===== src/rtl/viterbi_chan_arbiter.sv =====
// Round-robin arbiter that shares one Viterbi decode path between N_CH channels.
// One channel holds the decoder input for a whole frame. A FIFO of channel tags,
// one per granted frame, labels each decoded byte with its source channel and
// marks the last byte of each frame.
module viterbi_chan_arbiter #(
    parameter int N_CH        = 2,
    parameter int CH_W        = 1,
    parameter int FRAME_WORDS = 8,
    parameter int TAG_DEPTH   = 4
) (
    input  logic                 clk,
    input  logic                 rst,
    input  logic [N_CH-1:0]      ch_valid_i,
    input  logic [16*N_CH-1:0]   ch_data_i,
    output logic [N_CH-1:0]      ch_ready_o,
    output logic                 dec_dvalid_o,
    output logic [15:0]          dec_data_o,
    input  logic                 dec_busy_i,
    input  logic                 dec_valid_i,
    input  logic [7:0]           dec_data_i,
    output logic                 out_valid_o,
    output logic [7:0]           out_data_o,
    output logic [CH_W-1:0]      out_ch_o,
    output logic                 out_last_o,
    output logic                 idle_o,
    output logic                 err_o
);

    localparam int CNT_W = (FRAME_WORDS > 1) ? $clog2(FRAME_WORDS) : 1;
    localparam int PTR_W = (TAG_DEPTH > 1) ? $clog2(TAG_DEPTH) : 1;
    localparam logic [CNT_W-1:0] LAST_CNT = CNT_W'(FRAME_WORDS - 1);
    localparam logic [CH_W-1:0]  LAST_CH  = CH_W'(N_CH - 1);

    typedef enum logic {S_IDLE, S_BURST} state_t;

    state_t            state;
    state_t            state_next;
    logic [CH_W-1:0]   grant;
    logic [CH_W-1:0]   last_grant;
    logic [CH_W-1:0]   grant_pick;
    logic              pick_found;
    logic [CNT_W-1:0]  word_cnt;
    logic [CNT_W-1:0]  byte_cnt;
    logic [CH_W-1:0]   tag_mem [TAG_DEPTH];
    logic [PTR_W:0]    wr_ptr;
    logic [PTR_W:0]    rd_ptr;
    logic              tag_empty;
    logic              tag_full;
    logic              tag_push;
    logic              tag_pop;
    logic              xfer;
    logic              frame_done;
    logic              byte_ok;

    // Tag FIFO status: extra pointer MSB distinguishes full from empty.
    assign tag_empty = (wr_ptr == rd_ptr);
    assign tag_full  = (wr_ptr[PTR_W] != rd_ptr[PTR_W]) &&
                       (wr_ptr[PTR_W-1:0] == rd_ptr[PTR_W-1:0]);

    // Round-robin search: first valid channel after last_grant, wrapping.
    always_comb begin
        grant_pick = '0;
        pick_found = 1'b0;
        for (int i = 1; i <= N_CH; i++) begin
            for (int k = 0; k < N_CH; k++) begin
                if (!pick_found && ch_valid_i[k] &&
                    (k == (int'(last_grant) + i) % N_CH)) begin
                    grant_pick = CH_W'(k);
                    pick_found = 1'b1;
                end
            end
        end
    end

    // State register.
    always_ff @(posedge clk) begin
        if (rst) state <= S_IDLE;
        else     state <= state_next;
    end

    // Next-state logic: grant in IDLE, leave BURST on the last word of the frame.
    always_comb begin
        state_next = state;
        case (state)
            S_IDLE:  if (pick_found && !tag_full) state_next = S_BURST;
            S_BURST: if (frame_done)              state_next = S_IDLE;
            default: state_next = S_IDLE;
        endcase
    end

    // Output logic: only the granted channel sees ready, gated by decoder backpressure.
    always_comb begin
        ch_ready_o   = '0;
        dec_dvalid_o = 1'b0;
        if (state == S_BURST) begin
            for (int k = 0; k < N_CH; k++) begin
                if (grant == CH_W'(k)) begin
                    ch_ready_o[k] = ~dec_busy_i;
                    dec_dvalid_o  = ch_valid_i[k] & ~dec_busy_i;
                end
            end
        end
    end

    // Word mux from the granted channel to the decoder write port.
    always_comb begin
        dec_data_o = '0;
        for (int k = 0; k < N_CH; k++) begin
            if (grant == CH_W'(k)) dec_data_o = ch_data_i[16*k +: 16];
        end
    end

    assign xfer       = dec_dvalid_o;
    assign frame_done = xfer && (word_cnt == LAST_CNT);
    assign tag_push   = (state == S_IDLE) && pick_found && !tag_full;
    assign byte_ok    = dec_valid_i && !tag_empty;
    assign tag_pop    = byte_ok && (byte_cnt == LAST_CNT);
    assign idle_o     = (state == S_IDLE) && tag_empty;

    // Grant bookkeeping and word counting for the frame in progress.
    always_ff @(posedge clk) begin
        if (rst) begin
            grant      <= '0;
            last_grant <= LAST_CH;
            word_cnt   <= '0;
        end else begin
            if (tag_push) begin
                grant    <= grant_pick;
                word_cnt <= '0;
            end else if (xfer) begin
                word_cnt <= word_cnt + CNT_W'(1);
            end
            if (frame_done) last_grant <= grant;
        end
    end

    // Tag FIFO pointers; push and pop in one cycle leave the count unchanged.
    always_ff @(posedge clk) begin
        if (rst) begin
            wr_ptr <= '0;
            rd_ptr <= '0;
        end else begin
            if (tag_push) wr_ptr <= wr_ptr + (PTR_W+1)'(1);
            if (tag_pop)  rd_ptr <= rd_ptr + (PTR_W+1)'(1);
        end
    end

    // Tag FIFO storage.
    always_ff @(posedge clk) begin
        if (tag_push) tag_mem[wr_ptr[PTR_W-1:0]] <= grant_pick;
    end

    // Registered output tagging; orphan bytes are dropped and flagged sticky.
    always_ff @(posedge clk) begin
        if (rst) begin
            out_valid_o <= 1'b0;
            out_data_o  <= '0;
            out_ch_o    <= '0;
            out_last_o  <= 1'b0;
            err_o       <= 1'b0;
            byte_cnt    <= '0;
        end else begin
            out_valid_o <= byte_ok;
            if (byte_ok) begin
                out_data_o <= dec_data_i;
                out_ch_o   <= tag_mem[rd_ptr[PTR_W-1:0]];
                out_last_o <= (byte_cnt == LAST_CNT);
                byte_cnt   <= (byte_cnt == LAST_CNT) ? '0 : byte_cnt + CNT_W'(1);
            end
            if (dec_valid_i && tag_empty) err_o <= 1'b1;
        end
    end

endmodule


===== config.mk =====
export PLATFORM = ihp-sg13g2
export DESIGN_NAME = viterbi_chan_arbiter
export DESIGN_NICKNAME = d
export VERILOG_FILES = /design/src/rtl/viterbi_chan_arbiter.sv
export SDC_FILE = /design/constraint.sdc
export NUM_CORES = 1
export LEC_CHECK = 0
export BUFFER_PORTS_ARGS = -buffer_cell sg13g2_buf_2
export CAP_MARGIN = 20
export CORE_ASPECT_RATIO = 0.6
export CORE_UTILIZATION = 30
export CTS_CLUSTER_DIAMETER = 100
export CTS_CLUSTER_SIZE = 6
export DETAILED_ROUTE_END_ITERATION = 7
export PLACE_DENSITY = 0.59
export SYNTH_ARGS = -nofsm -noshare
export SYNTH_HDL_FRONTEND = slang
export SYNTH_SLANG_ARGS = --single-unit

===== constraint.sdc =====
create_clock -name clk -period 1.2 [get_ports clk]
set_clock_uncertainty 0.2 [all_clocks]
set_input_delay 0.3 -clock clk [delete_from_list [all_inputs] [get_ports clk]]
set_output_delay 0.3 -clock clk [all_outputs]
set_load 0.05 [all_outputs]

==> results of run 1 <==
-- synthesized netlist by cell type, drive strengths merged (3+ instances only) --
cell type   n
nor2b       9
a21oi      15
nand2b      4
nand4       6
buf        12
nor4        3
mux2       28
dfrbpq     31
and2        4
nor3        6
nand3b      3
a22oi       3
o21ai      13
nand3      19
inv         7
nor2       11
xnor2       4
-- worst min-delay path by stage --
stage	startpoint	endpoint	slack [ns]	depth (start not counted)
floorplan	tag_mem[1]$_DFFE_PP_	tag_mem[1]$_DFFE_PP_	0.1	1
detailed placement	err_o$_SDFFE_PP0P_	err_o$_SDFFE_PP0P_	0.08	2
finish	dec_data_i[4]	out_data_o[4]$_SDFFE_PP0P_	0.05	3
global placement	err_o$_SDFFE_PP0P_	err_o$_SDFFE_PP0P_	0.08	2
CTS	dec_data_i[5]	out_data_o[5]$_SDFFE_PP0P_	0.03	3
global route	dec_data_i[5]	out_data_o[5]$_SDFFE_PP0P_	0.03	3
-- per-stage QoR --
step / util, % / hold slack [ns] / total power, W / setup TNS [ns] / cell area, µm²
floorplan: - / 0.0987 / 0.00238 / -0.0964 / 3520
global placement: 41.5 / 0.0760 / 0.00262 / -0.976 / 4430
detailed placement: 41.5 / 0.0766 / 0.00263 / -1.12 / 4430
CTS: 44.2 / 0.0324 / 0.00332 / -4.38 / 4710
global route: 46.6 / 0.0256 / 0.00358 / -7.49 / 4970
finish: 46.6 / 0.0502 / 0.00342 / -3.96 / 4970
-- critical path: stages (launching register included) --
cell      delay [ns]
dfrbpq_2        0.19
xnor2_1         0.13
nand3_1         0.14
nor2_2          0.10
buf_8           0.11
-- cell type report --
class,count,share of cell area [%]
inverters,7,0.766
multi-input cells,137,32.5
tie cells,31,4.52
flip-flops and latches,31,30.8
clock inverters,1,0.109
clock buffers,14,3.36
repair buffers,130,27.9
-- layer usage --
| metal | GRT usage, % | wire length [µm] | vias to the layer above |
|---|---|---|---|
| Metal1 | - | - | 987 |
| Metal2 | 14.4 | 4820 | 805 |
| Metal3 | 8.52 | 3130 | 19 |
| Metal4 | 0 | 52 | 0 |
| Metal5 | 0 | 0 | - |
-- where the power goes --
part / internal [W] / switching, W
clock: 0.000323 / 0.000270
sequential: 0.00163 / 0.0000556
combinational: 0.000555 / 0.000583
-- cell usage in the layout (no fill, tap or decap) --
master,instances
nand4_1,6
a21oi_1,14
buf_4,21
nor3_1,5
nand3b_1,3
nor3_2,1
nand2_1,2
nor2_1,8
tiehi,31
mux2_1,28
and3_1,1
buf_2,63
nor4_1,3
nand3_1,19
xnor2_1,4
dfrbpq_1,24
a22oi_1,3
and2_2,2
nor2b_1,7
nand2b_1,4
a21oi_2,1
dfrbpq_2,7
and3_2,1
and4_2,1
inv_1,8
and2_1,2
or2_1,1
buf_8,15
nor2b_2,2
buf_1,45
o21ai_1,13
xor2_1,2
mux4_1,1
nor2_2,3
-- logic make-up after synthesis --
| family | count (synthesis) | share of synthesized area [%] |
|---|---|---|
| other | 1 | 0.221 |
| buffers and inverters | 19 | 5.19 |
| xor gates and xnor gates | 6 | 2.65 |
| and+or+nand+nor | 71 | 20.4 |
| DFF | 31 | 46.2 |
| muxes | 29 | 16.6 |
| AOI/OAI and AO/OA | 31 | 8.72 |
-- flip-flops by register name (all words and copies together) (netlist names), 3 cells and up --
register / cells
out_data_o: 8
wr_ptr: 3
tag_mem: 4
byte_cnt: 3
rd_ptr: 3
word_cnt: 3
-- what timing repair did --
item / 4_1_cts / 5_1_grt
hold endpoints to repair: 0 / 0
setup buffers: 4 / 7
setup endpoints to repair: 37 / 50
pin swaps: 10 / 16
resized for setup: 17 / 33
==> metrics.md, run 1 <==
| Metric | Value |
|---|---|
| Core ar. | 10700 µm² |
| Sequential Area | 1530 µm² |
| Worst skew pair latency | 0.23 ns |
| Unrepaired setup endpoints after global routing | yes |
| Final cell count without fillers | 351 |
| Placed cell count | 327 |
| Synth top area share | 46.2% |
| Crit Reg-Reg Startpoint | rd_ptr[2]$_SDFFE_PP0P_ |
| Die Area | 19700 µm² |
| Critical path endpoint | idle_o |
| Synth warn | 1 |
| Prevailing post-synth register cell | dfrbpq_1 |
| DRT Pass-1 Iters | 5 |
| Initial antenna violation count | 0 |
| Critical Path RT | 0.70 ns |
| Tapcells | 0 |
| # fillers | 662 |
| Slew HR | 92.7% |
| Worst Path Max Fanout | 2 |
| Dpl ws | -0.0779 ns |
| Hold buffer count at cts | 0 |
| Post-DR wirelength/cell | 22.8 µm |
| Initial Util | 30.8% |
| GRT Overall Usage | 5.59% |
| Final #Nets | 393 |
| Pin count of the biggest net entering global routing | 9 |
| # Max-Cap Violations | 0 |
| Syn Inst Count | 188 |
| Mean Syn Cell Area | 17.5 µm² |
| Leakage power | 383 nW |
| Seq/Total Area, Yosys | 46.2% |
| GR Overflow Total | 0 |
| First-pass GRT wire length | 12.3 mm |
| Final critical-path share of the clock period | 116% |
| Critical Path Source Type | flip-flop |
| Kind of critical path | reg -> out |
| Port Buffers | 77 |
| Vias | 1811 |
| Clock Path Buffers | 2 |
| Drt via density | 5.16 |
| VDD IR max | 0.0109 V |
| Seq cells post-synth | 31 |
| Final setup margin | -0.193 ns |
| H-tree levels | 3 |
| Std cell rows | 21 |
| Clk slew on worst S/H paths | 0.04 ns |
| Area contributors post-synth | dfrbpq_1 (46%), mux2_1 (15%), nand3_1 (5.2%) |
| Multi-input logic area | 1620 µm² |
| R2R Setup Slk | -0.09 ns |
| Yosys top cell by area | dfrbpq_1 |
| Cell Pwr Density | 687 nW/µm² |
| Status | finished, violations left |
| Worst r2r path cells | 5 |
| Endpoint class of the critical path | output pin |
| Hold Fails Final Rpt | 0 |
| Residual DRC | 0 |
| GP Congestion | 0.445 |
| Share of cells above drive strength 1 | 33.3% |
| Sink Count | 31 |
| IO Pins | 78 |
| Area Growth Syn to Fin | 51.4% |
| Routed wire length | 8.00 mm |
| Die width | 170 µm |
| Cts bufs inserted | 9 |
| CTS Root Cell | buf_4 |
| Antenna diode instance count | 0 |
| HP Class | in -> reg |
| Synthesized cell area | 3290 µm² |
| Max-fanout violation count | 0 |
| Worst slew pin tran | 0.183 ns |
| Fmax | 718 MHz |
| Antenna Nets Post-Route | 0 |
| CTS tree | done |
| Failing checks | negative setup slack |
| Arrival @ worst endpoint | 0.89 ns |
| Die height | 116 µm |
| CP startpoint | rd_ptr[2]$_SDFFE_PP0P_ |
| Vias in the first global route | 1916 |
| Slew Viols, Final | 0 |
| Worst R2R End | rd_ptr[0]$_SDFFE_PP0P_ |
| Hpwl dp | 6.34 mm |
| Final setup fails | 47 |
| Post-synthesis cell type count | 30 |
| Tmin final | 1.39 ns |
| Iteration-0 DRC Markers | 66 |
Power figures use the tool's default switching activity.
==> run 2: changes to the inputs <==
--- a/config.mk
+++ b/config.mk
@@ -13,6 +13,7 @@
 export CTS_CLUSTER_SIZE = 6
 export DETAILED_ROUTE_END_ITERATION = 7
 export PLACE_DENSITY = 0.59
+export SKIP_LAST_GASP = 1
 export SYNTH_ARGS = -nofsm -noshare
 export SYNTH_HDL_FRONTEND = slang
 export SYNTH_SLANG_ARGS = --single-unit
==> run 2 against run 1 <==
  * The flow still finishes with violations (negative setup slack)
  * Flip-flop and latch count unchanged
  * Design area up 0.95%
  * Sequential share of layout area fell by 0.29 points
  * Global-route usage unchanged
  * Clock-buffer cell count did not move
==> metrics.md, run 2 (synthesis results as in run 1) <==
| Metric | Value |
|---|---|
| Status | finished, violations left |
| Failing checks | negative setup slack |
| H-tree levels | 3 (unchanged) |
| Routed wire length | 8.05 mm (+0.63%) |
| Worst skew pair latency | 0.23 ns (about the same) |
| Initial Util | 30.8% (unchanged) |
| Internal power | 0.00251 W (+0.25%) |
| Final setup fails | 49 (+4.3%) |
| Kind of critical path | reg -> out |
| Cell Pwr Density | 683 nW/µm² (-0.58%) |
| Worst slew pin tran | 0.170 ns (-0.0131 ns) |
| Worst R2R End | byte_cnt[1]$_SDFFE_PP0P_ |
| Sw Ratio | 26.7% (+0.086 points) |
| Die Area | 19700 µm² (unchanged) |
| Worst Hold Depth | 3 (unchanged) |
| CTS tree | done |
| VDD IR max | 0.0161 V (+49%) |
| Antenna Nets Post-Route | 0 (unchanged) |
| Iteration-0 DRC Markers | 60 (-9.1%) |
| IO Pins | 78 (unchanged) |
| Leakage power | 382 nW (-0.25%) |
| Hold Fails Final Rpt | 0 (unchanged) |
| Arrival @ worst endpoint | 0.90 ns (about the same) |
| Area Growth Syn to Fin | 52.8% |
| Max-fanout violation count | 0 (unchanged) |
| Critical Path RT | 0.70 ns (about the same) |
| Max reg flops | 8 (unchanged) |
| Critical Path Source Type | flip-flop |
| Final #Nets | 397 (+1.0%) |
| Endpoint class of the critical path | output pin |
| Post-DR wirelength/cell | 22.7 µm (-0.51%) |
| GP Congestion | 0.445 (unchanged) |
| Tapcells | 0 (unchanged) |
| Sink Count | 31 (unchanged) |
| Port Buffers | 77 (unchanged) |
| Metal4 WL post-DR | 60 µm (+15%) |
| Fmax | 712 MHz (-0.86%) |
| Worst Hold Path EP | out_data_o[4]$_SDFFE_PP0P_ |
| Metal3 routed WL | 3.15 mm (+0.77%) |
| Die width | 170 µm (unchanged) |
| Slew Viols, Final | 0 (unchanged) |
| # Max-Cap Violations | 0 (unchanged) |
| Final Cell Area | 5020 µm² (+0.95%) |
| Final critical-path share of the clock period | 117% (+1.0 points) |
| Vias | 1839 (+1.5%) |
| GR Overflow Total | 0 (unchanged) |
| First-pass GRT wire length | 12.3 mm (about the same) |
| Design Power | 0.00343 W (+0.37%) |
| Worst hold slack | 0.0510 ns (+0.000825 ns) |
| Std cell rows | 21 (unchanged) |
| Slew HR | 93.2% (+0.52 points) |
| Initial antenna violation count | 0 (unchanged) |
| Hpwl dp | 6.34 mm (unchanged) |
| CTS Root Cell | buf_4 |
| Clock Path Buffers | 2 (unchanged) |
| Clk slew on worst S/H paths | 0.04 ns (about the same) |
| Wl on Metal2 | 4.83 mm (+0.37%) |
| Unrepaired setup endpoints after global routing | yes |
| Cts bufs inserted | 9 (unchanged) |
| Hold path startpoint | dec_data_i[4] |
| Crit Reg-Reg Startpoint | rd_ptr[1]$_SDFFE_PP0P_ |
| Residual DRC | 0 (unchanged) |
| Hold buffer count at cts | 0 (unchanged) |
| Final setup margin | -0.205 ns (-0.0121 ns) |
| Most flops, register | out_data_o |
| Core Util, Final | 47.1% (+0.44 points) |
| Clock network power share | 17.4% (about the same) |
| Combinational share of power | 33.5% (+0.2 points) |
| Final setup TNS | -4.68 ns (-0.720 ns) |
| Cell Area, Placed | 4430 µm² (unchanged) |
| Drt via density | 5.18 (+0.40%) |
| HP Class | in -> reg |
| Most common cell after layout, fill and taps aside | buf_2 |
| Pin count of the biggest net entering global routing | 9 (unchanged) |
| Antenna diode instance count | 0 (unchanged) |
| Sw power | 0.000915 W (+0.69%) |
| Worst r2r path cells | 6 (+1) |
| Share of cells above drive strength 1 | 33.5% (+0.19 points) |
| Worst Path Max Fanout | 2 (unchanged) |
| GRT Overall Usage | 5.59% (unchanged) |
| Die height | 116 µm (unchanged) |
| Most frequent cells in the layout | buf_2 (64), buf_1 (47), tiehi (31), mux2_1 (28), dfrbpq_1 (24) |
| Vias in the first global route | 1918 (+0.10%) |
| Reg power frac | 49.1% (-0.2 points) |
| Tmin final | 1.40 ns (+0.0121 ns) |
| Core ar. | 10700 µm² (unchanged) |
| R2R Setup Slk | -0.11 ns (-0.02 ns) |
| DRT Pass-1 Iters | 4 (-1) |
run 2: cell type report:
cell class                 count  area (µm²)
clock buffer                  14         167
inverter                       7        38.1
tie                           31         225
sequential                    31        1530
multi-input combinational    137        1620
fill                         656        5650
clock inverter                 1        5.44
timing repair buffer         134        1440
run 2: stage by stage:
step,std cells,setup WS [ns]
after floorplan,218,-0.0964
after global placement,327,-0.0609
after detailed placement,327,-0.0779
after CTS,345,-0.229
after global routing,355,-0.285
final,355,-0.205
run 2: what timing repair did:
item	CTS	global route
setup buffers	4	11
endpoints found under the setup margin	37	50
resized for setup	17	36
pin swaps	6	19
run 2: per-layer routing:
layer,part of all wire [%],up-vias,track usage [%]
Metal1,-,997,-
Metal2,60,825,14.4
Metal3,39,17,8.52
Metal4,0.75,0,0
Metal5,0,-,0
run 2: worst max path at each step:
stage                           start                         end  slack, ns  cells after the start
6_report       wr_ptr[0]$_SDFFE_PP0P_                      idle_o      -0.20                      4
5_1_grt        wr_ptr[0]$_SDFFE_PP0P_                      idle_o      -0.29                      4
4_1_cts        wr_ptr[0]$_SDFFE_PP0P_                      idle_o      -0.23                      4
3_5_place_dp   wr_ptr[0]$_SDFFE_PP0P_  out_data_o[6]$_SDFFE_PP0P_      -0.08                      5
3_3_place_gp   wr_ptr[0]$_SDFFE_PP0P_  out_data_o[6]$_SDFFE_PP0P_      -0.06                      5
2_1_floorplan  rd_ptr[0]$_SDFFE_PP0P_                      idle_o       -0.1                      4
run 2: worst max-delay path, cell delays in order, from the launching register on:
cell      delay (ns)
dfrbpq_2        0.20
xnor2_1         0.14
nand3_1         0.15
nor2_2          0.10
buf_8           0.11
run 2: power groups by stage:
stage | clock [W] | combinational (W) | sequential (W)
6_report | 0.000597 | 0.00115 | 0.00169
5_1_grt | 0.000665 | 0.00123 | 0.00170
4_1_cts | 0.000608 | 0.00103 | 0.00168
3_5_place_dp | 0 | 0.000933 | 0.00170
3_3_place_gp | 0 | 0.000924 | 0.00170
2_1_floorplan | 0 | 0.000581 | 0.00179
==> run 3: changes to the inputs <==
--- a/config.mk
+++ b/config.mk
@@ -8,11 +8,11 @@
 export BUFFER_PORTS_ARGS = -buffer_cell sg13g2_buf_2
 export CAP_MARGIN = 20
 export CORE_ASPECT_RATIO = 0.6
-export CORE_UTILIZATION = 30
+export CORE_UTILIZATION = 45
 export CTS_CLUSTER_DIAMETER = 100
 export CTS_CLUSTER_SIZE = 6
 export DETAILED_ROUTE_END_ITERATION = 7
-export PLACE_DENSITY = 0.59
+export PLACE_DENSITY = 0.81
 export SKIP_LAST_GASP = 1
 export SYNTH_ARGS = -nofsm -noshare
 export SYNTH_HDL_FRONTEND = slang
==> run 3 against run 2 <==
  * The run still ends with negative setup slack unresolved
  * Sequential share of layout area is 0.20 points lower
  * Sequential power hardly changed
  * Critical path depth is 1 higher
  * Via count is 11% higher
  * Die area is 26% lower
  * Largest power group unchanged
==> metrics.md, run 3 (synthesis results as in run 1) <==
| Metric | Value |
|---|---|
| Status | finished, violations left |
| Failing checks | negative setup slack |
| Area Growth Syn to Fin | 54.0% |
| HP Class | in -> reg |
| GR Overflow Total | 0 (unchanged) |
| Die height | 101 µm (-13%) |
| Sw power | 0.000973 W (+6.3%) |
| Final setup fails | 51 (+4.1%) |
| DRT Pass-1 Iters | 4 (unchanged) |
| Most frequent cells in the layout | buf_2 (64), buf_1 (46), tiehi (31), mux2_1 (27), buf_4 (25) |
| Max reg flops | 8 (unchanged) |
| Final critical-path share of the clock period | 121% (+4.0 points) |
| Slew Viols, Final | 0 (unchanged) |
| Post-DR wirelength/cell | 27.2 µm (+20%) |
| Vias | 2033 (+11%) |
| Cell Chain, Critical Path | xnor2_1 > nand3_1 > buf_4 > nor2_2 > buf_8 |
| Tmin final | 1.45 ns (+0.0475 ns) |
| First-pass GRT wire length | 13.2 mm (+7.0%) |
| Iteration-0 DRC Markers | 173 (+190%) |
| Final setup margin | -0.252 ns (-0.0475 ns) |
| Port Buffers | 77 (unchanged) |
| Most flops, register | out_data_o |
| Clk slew on worst S/H paths | 0.04 ns (about the same) |
| Die width | 145 µm (-15%) |
| # Max-Cap Violations | 0 (unchanged) |
| Combinational share of power | 34.0% (+0.5 points) |
| Arrival @ worst endpoint | 0.95 ns (+0.05 ns) |
| CTS Root Cell | buf_4 |
| Vias in the first global route | 1969 (+2.7%) |
| VDD IR max | 0.0139 V (-14%) |
| Dpl ws | -0.0750 ns (+0.00289 ns) |
| H-tree levels | 3 (unchanged) |
| Slew HR | 91.3% (-1.9 points) |
| Unrepaired setup endpoints after global routing | yes |
| CTS tree | done |
| Hold buffer count at cts | 0 (unchanged) |
| Design Power | 0.00350 W (+2.0%) |
| Most common cell after layout, fill and taps aside | buf_2 |
| Final #Nets | 397 (unchanged) |
| Kind of critical path | reg -> out |
| Routed wire length | 9.68 mm (+20%) |
| Worst Path Max Fanout | 2 (unchanged) |
| Clock Path Buffers | 2 (unchanged) |
| Initial Util | 46.5% (+16 points) |
| Final Cell Area | 5060 µm² (+0.80%) |
| Hold Fails Final Rpt | 0 (unchanged) |
| Worst slew pin tran | 0.218 ns (+0.0485 ns) |
| Std cell rows | 17 (-19%) |
| Cts bufs inserted | 9 (unchanged) |
| Share of cells above drive strength 1 | 35.7% (+2.2 points) |
| Reg power frac | 48.6% (-0.5 points) |
| Drt via density | 5.71 (+10%) |
| Leakage power | 168 nW (-56%) |
| Antenna diode instance count | 0 (unchanged) |
| Worst hold slack | 0.0616 ns (+0.0106 ns) |
| Sink Count | 31 (unchanged) |
| Cell Pwr Density | 691 nW/µm² (+1.2%) |
| Internal power | 0.00253 W (+0.46%) |
| Slowest cell on crit path | dfrbpq_2 |
| Max-fanout violation count | 0 (unchanged) |
| Slowest cell delay on critical path | 0.20 ns (about the same) |
| Residual DRC | 0 (unchanged) |
| Antenna Nets Post-Route | 0 (unchanged) |
| Sw Ratio | 27.8% (+1.1 points) |
| Critical Path Source Type | flip-flop |
| Endpoint class of the critical path | output pin |
| GRT Overall Usage | 7.97% (+2.4 points) |
| Pin count of the biggest net entering global routing | 9 (unchanged) |
| Die Area | 14700 µm² (-26%) |
| Fmax | 689 MHz (-3.3%) |
| GP Congestion | 0.471 (+5.8%) |
| IO Pins | 78 (unchanged) |
| Cell Area, Placed | 4470 µm² (+0.90%) |
| Tapcells | 0 (unchanged) |
| Core ar. | 7060 µm² (-34%) |
| Initial antenna violation count | 0 (unchanged) |
| # fillers | 309 (-53%) |
| Critical Path RT | 0.70 ns (about the same) |
| Worst skew pair latency | 0.22 ns (about the same) |
| Hpwl dp | 6.38 mm (+0.66%) |
| Clock network power share | 17.4% (about the same) |
## run 3: final timing paths
path	from	to	slack, ns	depth (start not counted)
setup reg to reg	wr_ptr[0]$_SDFFE_PP0P_	wr_ptr[0]$_SDFFE_PP0P_	-0.23	8
hold reg to reg	err_o$_SDFFE_PP0P_	err_o$_SDFFE_PP0P_	0.10	2
setup / recovery	rd_ptr[2]$_SDFFE_PP0P_	idle_o	-0.25	5
hold / removal	dec_data_i[0]	out_data_o[0]$_SDFFE_PP0P_	0.06	3
## run 3: layout make-up
| class | instances | area (µm²) | area share [%] |
|---|---|---|---|
| sequential | 31 | 1530 | 30.3 |
| multi-input combinational | 137 | 1650 | 32.6 |
| clock inverter | 1 | 5.44 | 0.108 |
| timing repair buffer | 134 | 1430 | 28.3 |
| clock buffer | 15 | 174 | 3.44 |
| tie | 31 | 225 | 4.45 |
| inverter | 7 | 38.1 | 0.753 |
## run 3: worst max-delay path: cells and delay by family, from the launching register on
| kind | cells | cell delay, ns |
|---|---|---|
| buf+inv | 2 | 0.20 |
| flops | 1 | 0.20 |
| xor+xnor | 1 | 0.14 |
| simple gates | 2 | 0.19 |
## run 3: power groups by stage
| stage | Combinational, W | Sequential [W] | Clock, W |
|---|---|---|---|
| floorplan | 0.000581 | 0.00179 | 0 |
| global placement | 0.000904 | 0.00171 | 0 |
| detailed placement | 0.000929 | 0.00171 | 0 |
| CTS | 0.00110 | 0.00170 | 0.000612 |
| global route | 0.00126 | 0.00171 | 0.000672 |
| finish | 0.00119 | 0.00170 | 0.000608 |
## run 3: metrics by stage
stage          utilization (%)  instances  setup TNS, ns
2_1_floorplan                -        218        -0.0964
3_3_place_gp              63.3        324        -0.0971
3_5_place_dp              63.3        324         -0.826
4_1_cts                   70.0        350          -3.36
5_1_grt                   71.6        356         -10.34
6_report                  71.6        356          -7.04
## run 3: metal layers
layer,track usage [%],routed length [µm],vias to the layer above
Metal1,-,-,997
Metal5,0,0,-
Metal3,11.0,3460,104
Metal4,0.188,818,0
Metal2,22.2,5400,932
## run 3: timing repair
action                                  in CTS  in global routing
endpoints found under the setup margin      40                 50
pin swaps                                   16                 11
resized for setup                           38                 12
endpoints found under the hold margin        0                  0
setup buffers                               10                  6
gates cloned                                 0                  0
